===== src/rtl/return_address_stack_pkg.sv =====
// Shared defaults for the fetch-stage return address stack.
// Pure declarations: no logic, no latency, no flow control.
package return_address_stack_pkg;
   localparam int RAS_DEPTH_DEFAULT       = 8;
   localparam int RAS_CHECKPOINTS_DEFAULT = 4;
   localparam int ADDR_W                  = 32;
endpackage


===== src/rtl/return_address_stack_if.sv =====
// Fetch/branch-predictor side bundle of the return address stack.
// master = fetch control and predictor, slave = the stack itself.
interface return_address_stack_if;
   import return_address_stack_pkg::*;

   logic              push;
   logic [ADDR_W-1:0] push_addr;
   logic              pop;
   logic [ADDR_W-1:0] pop_addr;
   logic              pop_valid;
   logic              fetch_valid;
   logic              fetch_retire;
   logic              branch_flush;
   logic              checkpoint_full;

   modport master (
      output push, push_addr, pop, fetch_valid, fetch_retire, branch_flush,
      input  pop_addr, pop_valid, checkpoint_full
   );

   modport slave (
      input  push, push_addr, pop, fetch_valid, fetch_retire, branch_flush,
      output pop_addr, pop_valid, checkpoint_full
   );
endinterface


===== src/rtl/return_address_stack_ckpt_fifo.sv =====
// Synchronous FIFO with first-word-fall-through head; one-cycle write-to-head latency.
// Push while full is accepted only alongside a pop; clear wins over push and pop.
module ras_checkpoint_fifo #(
   parameter int DEPTH  = 4,
   parameter int DATA_W = 8
) (
   input  logic              clk,
   input  logic              rst,
   input  logic              push,
   input  logic [DATA_W-1:0] push_data,
   input  logic              pop,
   input  logic              clear,
   output logic [DATA_W-1:0] head,
   output logic              full,
   output logic              empty
);
   localparam int PW = $clog2(DEPTH);

   logic [DATA_W-1:0] mem [DEPTH];
   logic [PW-1:0]     rd_ptr;
   logic [PW-1:0]     wr_ptr;
   logic [PW:0]       level;
   logic              do_push;
   logic              do_pop;

   assign empty   = (level == '0);
   assign full    = (level == (PW+1)'(DEPTH));
   assign do_pop  = pop & ~empty;
   assign do_push = push & (~full | do_pop);
   assign head    = mem[rd_ptr];

   always_ff @(posedge clk) begin
      if (rst || clear) begin
         rd_ptr <= '0;
         wr_ptr <= '0;
         level  <= '0;
      end else begin
         if (do_push) wr_ptr <= wr_ptr + PW'(1);
         if (do_pop)  rd_ptr <= rd_ptr + PW'(1);
         level <= level + {{PW{1'b0}}, do_push} - {{PW{1'b0}}, do_pop};
      end
   end

   always_ff @(posedge clk) begin
      if (!rst && !clear && do_push) mem[wr_ptr] <= push_data;
   end
endmodule


===== src/rtl/return_address_stack.sv =====
// Speculative return address stack: top of stack is combinational from state, updates visible next cycle.
// One pointer checkpoint per outstanding fetch; checkpoint_full tells fetch to stall, flush restores the oldest.
module return_address_stack
   import return_address_stack_pkg::*;
#(
   parameter int RAS_DEPTH       = RAS_DEPTH_DEFAULT,
   parameter int RAS_CHECKPOINTS = RAS_CHECKPOINTS_DEFAULT
) (
   input logic                   clk,
   input logic                   rst,
   return_address_stack_if.slave ras
);
   localparam int IW = $clog2(RAS_DEPTH);
   localparam int CW = IW + 1;

   typedef struct packed {
      logic [IW-1:0] read_index;
      logic [CW-1:0] count;
   } ras_checkpoint_t;

   logic [ADDR_W-1:0] mem [RAS_DEPTH];
   ras_checkpoint_t   cur;
   ras_checkpoint_t   restore;
   logic              effective;
   logic              do_push;
   logic              do_pop;
   logic              ckpt_empty;
   logic              ckpt_full;
   logic [IW-1:0]     wr_index;

   assign effective = ras.fetch_valid & ~ras.branch_flush;
   assign do_push   = effective & ras.push;
   assign do_pop    = effective & ras.pop;
   // Call+return in one fetch replaces the top rather than moving the pointer.
   assign wr_index  = do_pop ? cur.read_index : cur.read_index + IW'(1);

   always_ff @(posedge clk) begin
      if (rst) begin
         cur.read_index <= '0;
         cur.count      <= '0;
      end else if (ras.branch_flush) begin
         if (!ckpt_empty) cur <= restore;
      end else if (do_push && !do_pop) begin
         cur.read_index <= cur.read_index + IW'(1);
         if (cur.count != CW'(RAS_DEPTH)) cur.count <= cur.count + CW'(1);
      end else if (do_pop && !do_push && cur.count != '0) begin
         cur.read_index <= cur.read_index - IW'(1);
         cur.count      <= cur.count - CW'(1);
      end
   end

   always_ff @(posedge clk) begin
      if (!rst && do_push) mem[wr_index] <= ras.push_addr;
   end

   ras_checkpoint_fifo #(
      .DEPTH  (RAS_CHECKPOINTS),
      .DATA_W ($bits(ras_checkpoint_t))
   ) u_ckpt_fifo (
      .clk       (clk),
      .rst       (rst),
      .push      (effective),
      .push_data (cur),
      .pop       (ras.fetch_retire & ~ras.branch_flush),
      .clear     (ras.branch_flush),
      .head      (restore),
      .full      (ckpt_full),
      .empty     (ckpt_empty)
   );

   assign ras.pop_addr        = mem[cur.read_index];
   assign ras.pop_valid       = (cur.count != '0);
   assign ras.checkpoint_full = ckpt_full;
endmodule

===== src/flat_wrapper.sv =====
// flat-port wrapper written by rule: the top's interface ports become plain ports
module return_address_stack_flat import return_address_stack_pkg::*;
#(
   parameter int RAS_DEPTH       = RAS_DEPTH_DEFAULT,
   parameter int RAS_CHECKPOINTS = RAS_CHECKPOINTS_DEFAULT
)
  (clk, rst, ras_push, ras_push_addr, ras_pop, ras_fetch_valid, ras_fetch_retire, ras_branch_flush, ras_pop_addr, ras_pop_valid, ras_checkpoint_full);
  return_address_stack_if ras_i ();
  input logic clk;
  input logic rst;
  input wire logic [$bits(ras_i.push)-1:0] ras_push;
  input wire logic [$bits(ras_i.push_addr)-1:0] ras_push_addr;
  input wire logic [$bits(ras_i.pop)-1:0] ras_pop;
  input wire logic [$bits(ras_i.fetch_valid)-1:0] ras_fetch_valid;
  input wire logic [$bits(ras_i.fetch_retire)-1:0] ras_fetch_retire;
  input wire logic [$bits(ras_i.branch_flush)-1:0] ras_branch_flush;
  output wire logic [$bits(ras_i.pop_addr)-1:0] ras_pop_addr;
  output wire logic [$bits(ras_i.pop_valid)-1:0] ras_pop_valid;
  output wire logic [$bits(ras_i.checkpoint_full)-1:0] ras_checkpoint_full;
  assign ras_i.push = ras_push;
  assign ras_i.push_addr = ras_push_addr;
  assign ras_i.pop = ras_pop;
  assign ras_i.fetch_valid = ras_fetch_valid;
  assign ras_i.fetch_retire = ras_fetch_retire;
  assign ras_i.branch_flush = ras_branch_flush;
  assign ras_pop_addr = ras_i.pop_addr;
  assign ras_pop_valid = ras_i.pop_valid;
  assign ras_checkpoint_full = ras_i.checkpoint_full;
  return_address_stack #(.RAS_DEPTH(RAS_DEPTH), .RAS_CHECKPOINTS(RAS_CHECKPOINTS)) u_core (.clk(clk), .rst(rst), .ras(ras_i));
endmodule

===== config.mk =====
export PLATFORM = ihp-sg13g2
export DESIGN_NAME = return_address_stack_flat
export DESIGN_NICKNAME = d
export VERILOG_FILES = /design/src/rtl/return_address_stack_pkg.sv /design/src/rtl/return_address_stack_if.sv /design/src/rtl/return_address_stack_ckpt_fifo.sv /design/src/rtl/return_address_stack.sv /design/src/flat_wrapper.sv
export SDC_FILE = /design/constraint.sdc
export NUM_CORES = 1
export LEC_CHECK = 0
export BUFFER_PORTS_ARGS = -buffer_cell sg13g2_buf_4
export CAP_MARGIN = 20
export CORE_UTILIZATION = 50
export DETAILED_ROUTE_END_ITERATION = 6
export GPL_TIMING_DRIVEN = 0
export PLACE_DENSITY = 0.74
export RECOVER_POWER = 25
export SYNTH_ARGS = -nofsm -noshare
export SYNTH_HDL_FRONTEND = slang
export SYNTH_SLANG_ARGS = --single-unit

===== constraint.sdc =====
create_clock -name clk -period 2.7 [get_ports clk]
set_input_delay 0.135 -clock clk [delete_from_list [all_inputs] [get_ports clk]]
set_output_delay 0.135 -clock clk [all_outputs]
set_load 0.03 [all_outputs]

# Yosys cells after proc, flatten, opt, wreduce, memory -nomap -nowiden
# Memory sizes are Yosys's and may differ from the RTL's. A register that Yosys moved wholly into a read port is not among the register bits.
# Index checks and enable logic that the tools add are counted.
# totals
reg_bits,14
ramBits,284
word_cells,59
n_memories,2
# classes
addsub,8
n_eq_ne,4
muxes,14
n_bitwise,10
n_reduce_logical,16
# memory_table
memory,words,width,read_ports,rd_ports_with_merged_regs,write_ports,line,source
u_core.mem,8,32,1,1,1,return_address_stack.sv:21,logic [ADDR_W-1:0] mem [RAS_DEPTH];
u_core.u_ckpt_fifo.mem,4,7,1,1,1,return_address_stack_ckpt_fifo.sv:19,logic [DATA_W-1:0] mem [DEPTH];
# ops
op,n
7-bit two-way mux,4
3-bit two-way mux,3
1-bit AND,6
1-bit logical AND,6
2-bit by 1-bit adder with 2-bit output (second input constant),2
4-bit by 1-bit adder with 4-bit output (second input constant),1
1-bit logical NOT,4
1-bit two-way mux,4
2-bit two-way mux,2
4-bit two-way mux,1
4-bit != test (second input constant),1
4-bit nonzero test,1
4-bit by 1-bit subtractor with 4-bit output (second input constant),1
3-bit by 1-bit adder with 3-bit output,1
3-bit by 1-bit adder with 3-bit output (second input constant),1
3-bit equality test (second input constant),1
3-bit logical NOT,1
3-bit != test (second input constant),1
1-bit NOT,3
3-bit AND reduction,1
3-bit nonzero test,1
3-bit by 1-bit subtractor with 3-bit output,1
3-bit by 1-bit subtractor with 3-bit output (second input constant),1
2-bit != test (second input constant),1
3 further kinds,3

# Depth between registers and ports, before layout
# Gate-level depths: netlist of the first run.
# logic_depth
word_depth,11
ltp_mapped,9
mapped_depth_nobuf,7

# Cells and area by module
# A second synthesis of the first run with hierarchy kept.
# hier_totals
cells_unflattened,938
hier_area_um2,26078.2
# modules_own_cells
module,instances,cells_each,area_per_inst_um2
return_address_stack,1,814,22962.9
ras_checkpoint_fifo,1,124,3115.3

# Worst setup path after synthesis of the first run
# No wires, ideal clock.
# synth_path
kind,reg-to-reg
startpoint,register u_core.cur[1] in the netlist's numbering
endpoint,register with a tool-made name
arrival_ps,1088
t_required_ps,2570
slack_ps,1482
stages_incl_launch_ff,10
path_buffers,2
synth_period_minus_slack_ps,1218
path_cell_list,dfrbpq_1 buf_4 or3_1 nor2_1 inv_1 nand4_1 and2_1 buf_4 mux2_1 a21oi_1
# synth_lines
element,line,source
from (decl),return_address_stack.sv:22,ras_checkpoint_t cur;
from (signal assigned),return_address_stack.sv:42,if (!ckpt_empty) cur <= restore;

==> results.yml, run 1 <==
outcome:
  outcome: "completed"
route:
  first_iter_violations: 333
  wire_per_inst_um: 30.9
  routed_wl_mm: 43.1
  firstDrtPassIters: 4
  drc: 0
  via_count: 8164
  routed_via_density: 5.86
  antenna_left: 0
floorplan:
  n_tap_cell: 0
  die_y_um: 264
  core_mm2: 0.0517
  die_w_um: 264
  die_area_mm2: 0.0695
  initial_core_util_pct: 50.6
  fp-row-count: 60
  io_pins: 73
critical_path:
  rr_startpoint: "u_core.cur[4]"
  cp-end-kind: "primary output"
  crit_fanout: 8
  cp.arrival_ns: 2.09
  startpoint_type: "register"
  cp.required_ns: 2.57
  crit_type: "register to primary output"
  r2r_cells: 10
sta:
  period_share_pct: 82.5
  rsz0062_at_grt: "false"
  period_needed_ns: 2.23
  finalSetupViolCount: 0
  finalHoldViolations: 0
  finalWorstSetupSlack_ns: 0.473
  tns_ns: 0
  worstMarginPinSlew_ns: 0.489
  clock_skew_ns: 0.00757
  slew_headroom_pct: 80.5
  fmax_ghz: 0.449
  slew_viol_final: 0
  drv_fanout: 0
clock_tree:
  clockBufferDepth: 3
  clockRootBuffer: "buf_8"
  hold_buffers: 0
  cts_tree: "done"
  cts-buffers-inserted: 47
  clk_pin_slew_ns: 0.03
  clock_sinks: 303
  htree_levels: 3
  clk_latency_ns: 0.31
  postCtsResizedCells: 0
  post-cts-setup-buffers: 0
power:
  leakage_nw: 1510
  finalPower_mw: 11.9
  p_per_area_mw_per_mm2: 383
  ir_drop_mv: 4.69
hold_path:
  hold_depth: 4
  hold_class: "input port to register"
  hp-start: "rst"
synthesis:
  ys_ff_latch: 303
  ys_types: 35
  ys_seq_area_share_pct: 56.8
  synthCells: 950
  netlist_area_mm2: 0.0261
  syn_area_per_cell_um2: 27.5
  yosysWarnings: 1
global_route:
  overflow: 0
  grt_max_degree: 9
  grt_pass1_vias: 9074
  track_usage_pct: 8.18
  grt_pass1_wl_mm: 66.1
  antenna_found_initial: 0
finish:
  layout.filler_cells: 2459
  n_antenna_cell: 0
  nNetsFinal: 1431
  drive_above_1_share_pct: 7.90
  syn_to_final_growth_pct: 18.6
  multi_input_area_mm2: 0.00982
  final_util_pct: 59.9
  regArea_mm2: 0.0148
flow_run:
  maxCapViolCount: 0
place:
  gp_congestion: 0.483
  place_ws_ns: 0.787
  hpwl_mm: 32.0
  io_buffer_count: 36
[Yosys cell counts, drive strengths merged]
cell type / n / share of area [%]
or3: 2 / 0.097
mux2: 319 / 22
or4: 1 / 0.056
tiehi: 1 / 0.028
buf: 109 / 5.4
nand4: 3 / 0.12
and4: 2 / 0.11
or2: 1 / 0.035
a221oi: 2 / 0.11
nand2: 13 / 0.36
a21oi: 10 / 0.37
and3: 4 / 0.19
nor2: 16 / 0.44
nand2b: 3 / 0.10
xor2: 5 / 0.28
nand3: 14 / 0.49
and2: 7 / 0.24
nor3: 12 / 0.44
inv: 10 / 0.22
dfrbpq: 303 / 57
xnor2: 5 / 0.28
nor2b: 8 / 0.29
nand3b: 3 / 0.15
a22oi: 2 / 0.083
o21ai: 21 / 0.73
nor4: 3 / 0.12
mux4: 71 / 10
[per-stage QoR]
step	hold WS [ns]	cells	instance area [um2]
finish	0.0661	1393	31000
global route	0.0730	1393	31000
CTS	0.0489	1393	31300
detailed placement	0.309	1343	29300
global placement	0.308	1288	28900
floorplan	0.299	1252	28300
[layer usage]
layer / GRT usage (%) / wire length, um / vias to the layer above
Metal4: 0.0186 / 445 / 0
Metal5: 0 / 0 / -
Metal1: - / - / 4367
Metal2: 19.6 / 22800 / 3716
Metal3: 13.7 / 19800 / 81
[worst max-delay path, cell delays in order, from the launching register on]
cell and delay (ns):
dfrbpq_1 0.17, buf_2 0.12, buf_1 0.25, buf_2 0.19, buf_1 0.41, mux4_1 0.36, mux2_1 0.17, buf_4 0.11
[flip-flops by register name (all words and copies together) (netlist names), named ones only]
name                       count
u_core.mem                   256
u_core.cur                     7
u_core.u_ckpt_fifo.mem        28
u_core.u_ckpt_fifo.level       3
u_core.u_ckpt_fifo.rd_ptr      2
u_core.u_ckpt_fifo.wr_ptr      2
[placed cells by master (no fill, tap or decap), types with 3 or more instances in the layout]
master	netlist	layout
dfrbpq_1	303	303
nor2_1	16	16
nand2_1	13	13
inv_1	9	11
buf_2	24	13
buf_8	13	10
nor2b_1	7	7
buf_16	7	47
buf_1	52	140
nor3_1	11	11
a21oi_1	9	10
nand3b_1	3	3
and3_1	4	4
xnor2_1	5	5
mux2_1	319	319
nand2b_1	3	3
buf_4	13	38
nand4_1	3	3
xor2_1	5	5
tiehi	1	303
nor4_1	3	3
mux4_1	71	71
nand3_1	14	14
and2_1	7	7
o21ai_1	21	21
[path summary, 6_finish.rpt]
check,endpoint,slack (ns)
worst max-delay path,ras_pop_addr[21],0.47
worst min-delay path,u_core.cur[6],0.07
worst max register to register,u_core.mem[7][16],0.55
worst min register to register,u_core.mem[1][26],0.31
[power breakdown]
| part | internal [mW] | total [mW] | switching, mW |
|---|---|---|---|
| Combinational | 0.716 | 1.24 | 0.523 |
| Sequential | 6.76 | 6.93 | 0.165 |
| Clock | 2.39 | 3.69 | 1.30 |
| Total | 9.87 | 11.9 | 1.99 |
[cell type report]
| class | count | share of cell area, % |
|---|---|---|
| tie | 303 | 7.10 |
| timing repair buffer | 91 | 2.93 |
| inverter | 10 | 0.176 |
| clock inverter | 1 | 0.0176 |
| clock buffer | 49 | 6.54 |
| multi-input combinational | 527 | 31.7 |
| sequential | 303 | 47.9 |
| buffer | 109 | 3.66 |
[logic make-up after synthesis]
logic type / Yosys count / share of synthesized area, %
flops: 303 / 56.8
compound gates: 35 / 1.29
mux: 390 / 32.5
xor+xnor: 10 / 0.555
buf+inv: 119 / 5.60
other cells: 1 / 0.0278
simple gates: 92 / 3.26
Note: power is estimated with default switching activity, not from simulation.
==> run 2, diff against run 1 <==
--- a/config.mk
+++ b/config.mk
@@ -10,7 +10,7 @@
 export CORE_UTILIZATION = 50
 export DETAILED_ROUTE_END_ITERATION = 6
 export GPL_TIMING_DRIVEN = 0
-export PLACE_DENSITY = 0.74
+export PLACE_DENSITY = 0.76
 export RECOVER_POWER = 25
 export SYNTH_ARGS = -nofsm -noshare
 export SYNTH_HDL_FRONTEND = slang
==> constraint.sdc (replaced) <==
create_clock -name clk -period 1.8 [get_ports clk]
set_input_delay 0.09 -clock clk [delete_from_list [all_inputs] [get_ports clk]]
set_output_delay 0.09 -clock clk [all_outputs]
set_load 0.03 [all_outputs]
==> run 2 against run 1 <==
Effect of this change:
- via count increased by 0.71%
- sequential share of layout area is 0.62 points lower
- non-clock buffer count unchanged
- clock skew increased by 0.0047 ns
- critical path type unchanged
- combinational power increased by 52%
- die area stayed put
==> results.yml, run 2 (synthesized netlist as in run 1, its figures left out) <==
finish:
  final_util_pct: 60.7
  largest_reg_flops: 256
  top_regs: "u_core.mem x256, u_core.u_ckpt_fifo.mem x28, u_core.cur x7"
  drive_above_1_share_pct: 11.8
  nNetsFinal: 1431
  final_common_cell: "mux2_1"
  regMostFlops: "u_core.mem"
  syn_to_final_growth_pct: 20.1
  n_antenna_cell: 0
  final_cell_mix: "mux2_1, dfrbpq_1, tiehi"
  finalNonFillerCells: 1393
sta:
  drv_fanout: 0
  finalHoldViolations: 0
  clock_skew_ns: 0.0123
  slew_headroom_pct: 85.0
  fmax_ghz: 0.597
  tns_ns: 0
  slew_viol_final: 0
  rsz0062_at_grt: "false"
  finalSetupViolCount: 0
  worstMarginPinSlew_ns: 0.377
  period_share_pct: 93.1
  period_needed_ns: 1.68
route:
  via_count: 8222
  routed_via_density: 5.90
  dr_wl_metal4_um: 591
  wire_per_inst_um: 31.1
  first_iter_violations: 304
  routed_wl_mm: 43.4
  wl_metal3_mm: 19.5
  antenna_left: 0
  metal2Wirelength_mm: 23.3
  firstDrtPassIters: 5
  drc: 0
critical_path:
  startpoint_type: "register"
  rr_startpoint: "u_core.cur[5]"
  r2r_cells: 9
  cp-end-kind: "primary output"
  cp.arrival_ns: 1.59
  rrSetupSlack_ns: 0.14
  reg2reg_to: "u_core.mem[0][8]"
  crit_type: "register to primary output"
  cp.required_ns: 1.71
  crit_fanout: 8
clock_tree:
  clockRootBuffer: "buf_8"
  hold_buffers: 0
  clockBufferDepth: 3
  clk_latency_ns: 0.31
  cts-buffers-inserted: 47
  post-cts-setup-buffers: 0
  postCtsResizedCells: 24
  cts_tree: "done"
  clock_sinks: 303
  htree_levels: 3
  clk_pin_slew_ns: 0.03
place:
  hpwl_mm: 31.9
  io_buffer_count: 36
  gp_congestion: 0.474
  dp_cells: 1343
floorplan:
  die_area_mm2: 0.0695
  initial_core_util_pct: 50.6
  io_pins: 73
  die_w_um: 264
  core_mm2: 0.0517
  n_tap_cell: 0
  fp-row-count: 60
  die_y_um: 264
outcome:
  outcome: "completed"
power:
  p_per_area_mw_per_mm2: 567
  ir_drop_mv: 7.96
  leakage_nw: 1500
hold_path:
  hold_depth: 4
  hold_class: "input port to register"
  hp-start: "rst"
global_route:
  grt_pass1_wl_mm: 67.3
  overflow: 0
  grt_pass1_vias: 9260
  antenna_found_initial: 0
  grtUsagemetal2_pct: 20.1
  grt_max_degree: 9
  busiest_layer: "Metal2"
  track_usage_pct: 8.31
  grtUsagemetal4_pct: 0.0248
  grtUsagemetal3_pct: 13.7
flow_run:
  maxCapViolCount: 0
-- run 2: cell count changes in the layout (fill, tap and decap cells not counted), sizes merged --
cell,before,now
dlygate4sd2,1,0
buf,248,249
-- run 2: through the flow --
step	instance area, um2	total power [mW]	setup slack, ns	hold WS, ns
6_report	31400	17.8	0.125	0.0402
5_1_grt	31400	18.3	0.00171	0.0411
4_1_cts	31400	17.9	0.0103	0.0358
3_5_place_dp	29300	12.3	-0.0370	0.309
3_3_place_gp	28900	12.3	0.409	0.279
2_1_floorplan	28300	11.7	0.582	0.263
-- run 2: area by class of cell --
cell class | count | area [um2]
Clock inverter | 1 | 5.44
Fill cell | 2397 | 20300
Multi-Input combinational cell | 527 | 9830
Sequential cell | 303 | 14800
Clock buffer | 49 | 2030
Tie cell | 303 | 2200
Inverter | 10 | 56.2
Timing Repair Buffer | 91 | 1080
Buffer | 109 | 1360
-- run 2: layer usage --
| metal | part of all wire (%) | up-vias |
|---|---|---|
| Metal2 | 54 | 3781 |
| Metal3 | 45 | 81 |
| Metal4 | 1.4 | 0 |
| Metal1 | - | 4360 |
| Metal5 | 0 | - |
-- run 2: power by group --
| group | total, mW | internal [mW] | switching [mW] |
|---|---|---|---|
| clock network | 5.54 | 3.59 | 1.95 |
| registers | 10.4 | 10.1 | 0.247 |
| logic | 1.88 | 1.09 | 0.799 |
-- run 2: worst max path at each step --
stage	start	endpoint	slack (ns)	cells after the start
floorplan	u_core.cur[1]	register	0.58	9
global route	u_core.cur[5]	u_core.mem[0][8]	0.002	9
detailed placement	register	ras_pop_addr[21]	-0.04	7
CTS	register	ras_pop_addr[20]	0.01	7
finish	register	ras_pop_addr[27]	0.12	7
global placement	register	ras_pop_addr[12]	0.41	5
-- run 2: critical path: stages (launching register included) --
cell	delay (ns)
dfrbpq_1	0.17
buf_2	0.12
buf_4	0.15
buf_2	0.13
buf_4	0.19
mux4_1	0.28
mux2_1	0.13
buf_4	0.09
==> run 3, diff against run 2 <==
--- a/config.mk
+++ b/config.mk
@@ -12,6 +12,7 @@
 export GPL_TIMING_DRIVEN = 0
 export PLACE_DENSITY = 0.76
 export RECOVER_POWER = 25
+export SETUP_SLACK_MARGIN = 0.3
 export SYNTH_ARGS = -nofsm -noshare
 export SYNTH_HDL_FRONTEND = slang
 export SYNTH_SLANG_ARGS = --single-unit
==> constraint.sdc (replaced) <==
create_clock -name clk -period 1.8 [get_ports clk]
set_input_delay 0 -clock clk [delete_from_list [all_inputs] [get_ports clk]]
set_output_delay 0 -clock clk [all_outputs]
set_load 0.03 [all_outputs]
==> run 3 against run 2 <==
Effect of this change:
- worst setup slack improved by 0.14 ns
- utilization rose by 2.1 points
- combinational power rose by 5%
- sequential cell count did not move
- die area did not move
- fmax rose by 9.0%
- critical path type is now register to register
- critical endpoint is now u_core.mem[7][22]
==> results.yml, run 3 (synthesized netlist as in run 1, its figures left out) <==
outcome:
  outcome: "completed"
route:
  first_iter_violations: 327
  drc: 0
  antenna_left: 0
  via_count: 8383
  routed_wl_mm: 44.0
  wl_metal3_mm: 19.7
  metal2Wirelength_mm: 23.7
  dr_wl_metal4_um: 602
  wire_per_inst_um: 30.7
  firstDrtPassIters: 4
  routed_via_density: 5.84
floorplan:
  die_area_mm2: 0.0695
  initial_core_util_pct: 50.6
  core_mm2: 0.0517
  io_pins: 73
  die_y_um: 264
  fp-row-count: 60
  n_tap_cell: 0
  die_w_um: 264
hold_path:
  hold_class: "input port to register"
  hold_end: "u_core.u_ckpt_fifo.level[1]"
  hold_depth: 5
  hp-start: "ras_fetch_valid"
sta:
  tns_ns: 0
  clock_skew_ns: 0.0123
  period_needed_ns: 1.54
  rsz0062_at_grt: "true"
  fmax_ghz: 0.651
  worstMarginPinSlew_ns: 0.378
  slew_headroom_pct: 84.9
  period_share_pct: 85.4
  drv_fanout: 0
  finalWorstSetupSlack_ns: 0.263
  slew_viol_final: 0
  finalSetupViolCount: 0
  finalHoldViolations: 0
global_route:
  grt_pass1_wl_mm: 68.2
  antenna_found_initial: 0
  grt_max_degree: 9
  grt_pass1_vias: 9419
  track_usage_pct: 8.41
  overflow: 0
place:
  place_ws_ns: 0.0530
  hpwl_mm: 31.9
  io_buffer_count: 36
  gp_congestion: 0.474
clock_tree:
  cts_tree: "done"
  clock_sinks: 303
  clk_pin_slew_ns: 0.03
  htree_levels: 3
  clockRootBuffer: "buf_8"
  cts-buffers-inserted: 47
  clk_latency_ns: 0.31
  clockBufferDepth: 3
finish:
  top_regs: "u_core.mem x256, u_core.u_ckpt_fifo.mem x28, u_core.cur x7"
  nNetsFinal: 1474
  n_antenna_cell: 0
  drive_above_1_share_pct: 12.5
  syn_to_final_growth_pct: 24.2
  final_common_cell: "mux2_1"
  final_cell_mix: "mux2_1, dfrbpq_1, tiehi"
  regMostFlops: "u_core.mem"
  largest_reg_flops: 256
critical_path:
  cp_top_family: "buffers and inverters"
  cp-end-kind: "register"
  cp.required_ns: 1.98
  r2r_cells: 10
  crit_type: "register to register"
  crit_fanout: 8
  rr_startpoint: "u_core.cur[4]"
  crit_top_cell: "buf_4"
  startpoint_type: "register"
  cp_slowest_cell: "a21oi_1"
  reg2reg_to: "u_core.mem[7][22]"
  rrSetupSlack_ns: 0.26
  cp_slowest_stage_delay_ns: 0.19
  cp.arrival_ns: 1.72
  worstPathCellList: "buf_1 > buf_8 > inv_4 > a21oi_1 > xor2_1 > nand3_1 > buf_4 > buf_16 > buf_4 > mux2_1"
  path_buf_inv: 6
power:
  ir_drop_mv: 9.34
  p_per_area_mw_per_mm2: 552
  leakage_nw: 1470
flow_run:
  maxCapViolCount: 0
==> run 3: how the worst max path moves through the flow <==
| stage | from | to | depth (start not counted) |
|---|---|---|---|
| after global placement | register | ras_pop_addr[12] | 5 |
| after CTS | u_core.cur[4] | u_core.mem[7][13] | 10 |
| after global routing | u_core.u_ckpt_fifo.level[1] | u_core.cur[6] | 10 |
| after floorplan | u_core.cur[1] | register | 9 |
| after detailed placement | register | ras_pop_addr[21] | 7 |
| final | u_core.cur[4] | u_core.mem[7][22] | 10 |
==> run 3: layout make-up <==
type	instances	area [um2]
tie cells	303	2200
fillers	2309	19200
repair buffers	134	2080
multi-input cells	527	9830
inverters	10	59.9
flip-flops and latches	303	14800
clock buffers	49	2030
plain buffers	109	1430
clock inverters	1	5.44
==> run 3: stage by stage <==
step | instances | utilization, % | hold slack [ns] | total power, mW | cell area (um2)
2_1_floorplan | 1252 | - | 0.173 | 11.7 | 28300
3_3_place_gp | 1288 | 55.8 | 0.189 | 12.3 | 28900
3_5_place_dp | 1343 | 56.6 | 0.288 | 12.3 | 29300
4_1_cts | 1428 | 62.3 | 0.00471 | 18.0 | 32200
5_1_grt | 1436 | 62.8 | 0.0292 | 18.4 | 32500
6_report | 1436 | 62.8 | 0.0306 | 17.9 | 32500
==> run 3: metal layers <==
metal / up-vias / track usage (%) / part of all wire [%]
Metal1: 4450 / - / -
Metal2: 3843 / 20.4 / 54
Metal3: 90 / 13.8 / 45
Metal4: 0 / 0.0248 / 1.4
Metal5: - / 0 / 0
==> run 3: timing repair <==
item | CTS | global route
pin swaps | 3 | 5
gates resized for setup | 89 | 41
setup endpoints to repair | 201 | 227
endpoints found under the hold margin | 256 | 0
setup buffers | 1 | 8
hold buffers | 34 | 0
==> run 3: worst register-to-register path: stages (launching register included) <==
cell	delay [ns]
dfrbpq_1	0.17
buf_1	0.11
buf_8	0.11
inv_4	0.04
a21oi_1	0.19
xor2_1	0.18
nand3_1	0.11
buf_4	0.15
buf_16	0.10
buf_4	0.11
mux2_1	0.15
==> run 3: report_power, final <==
group	switching [mW]	total [mW]	internal, mW
logic	0.817	1.98	1.16
registers	0.249	10.4	10.1
clock network	1.96	5.54	3.59
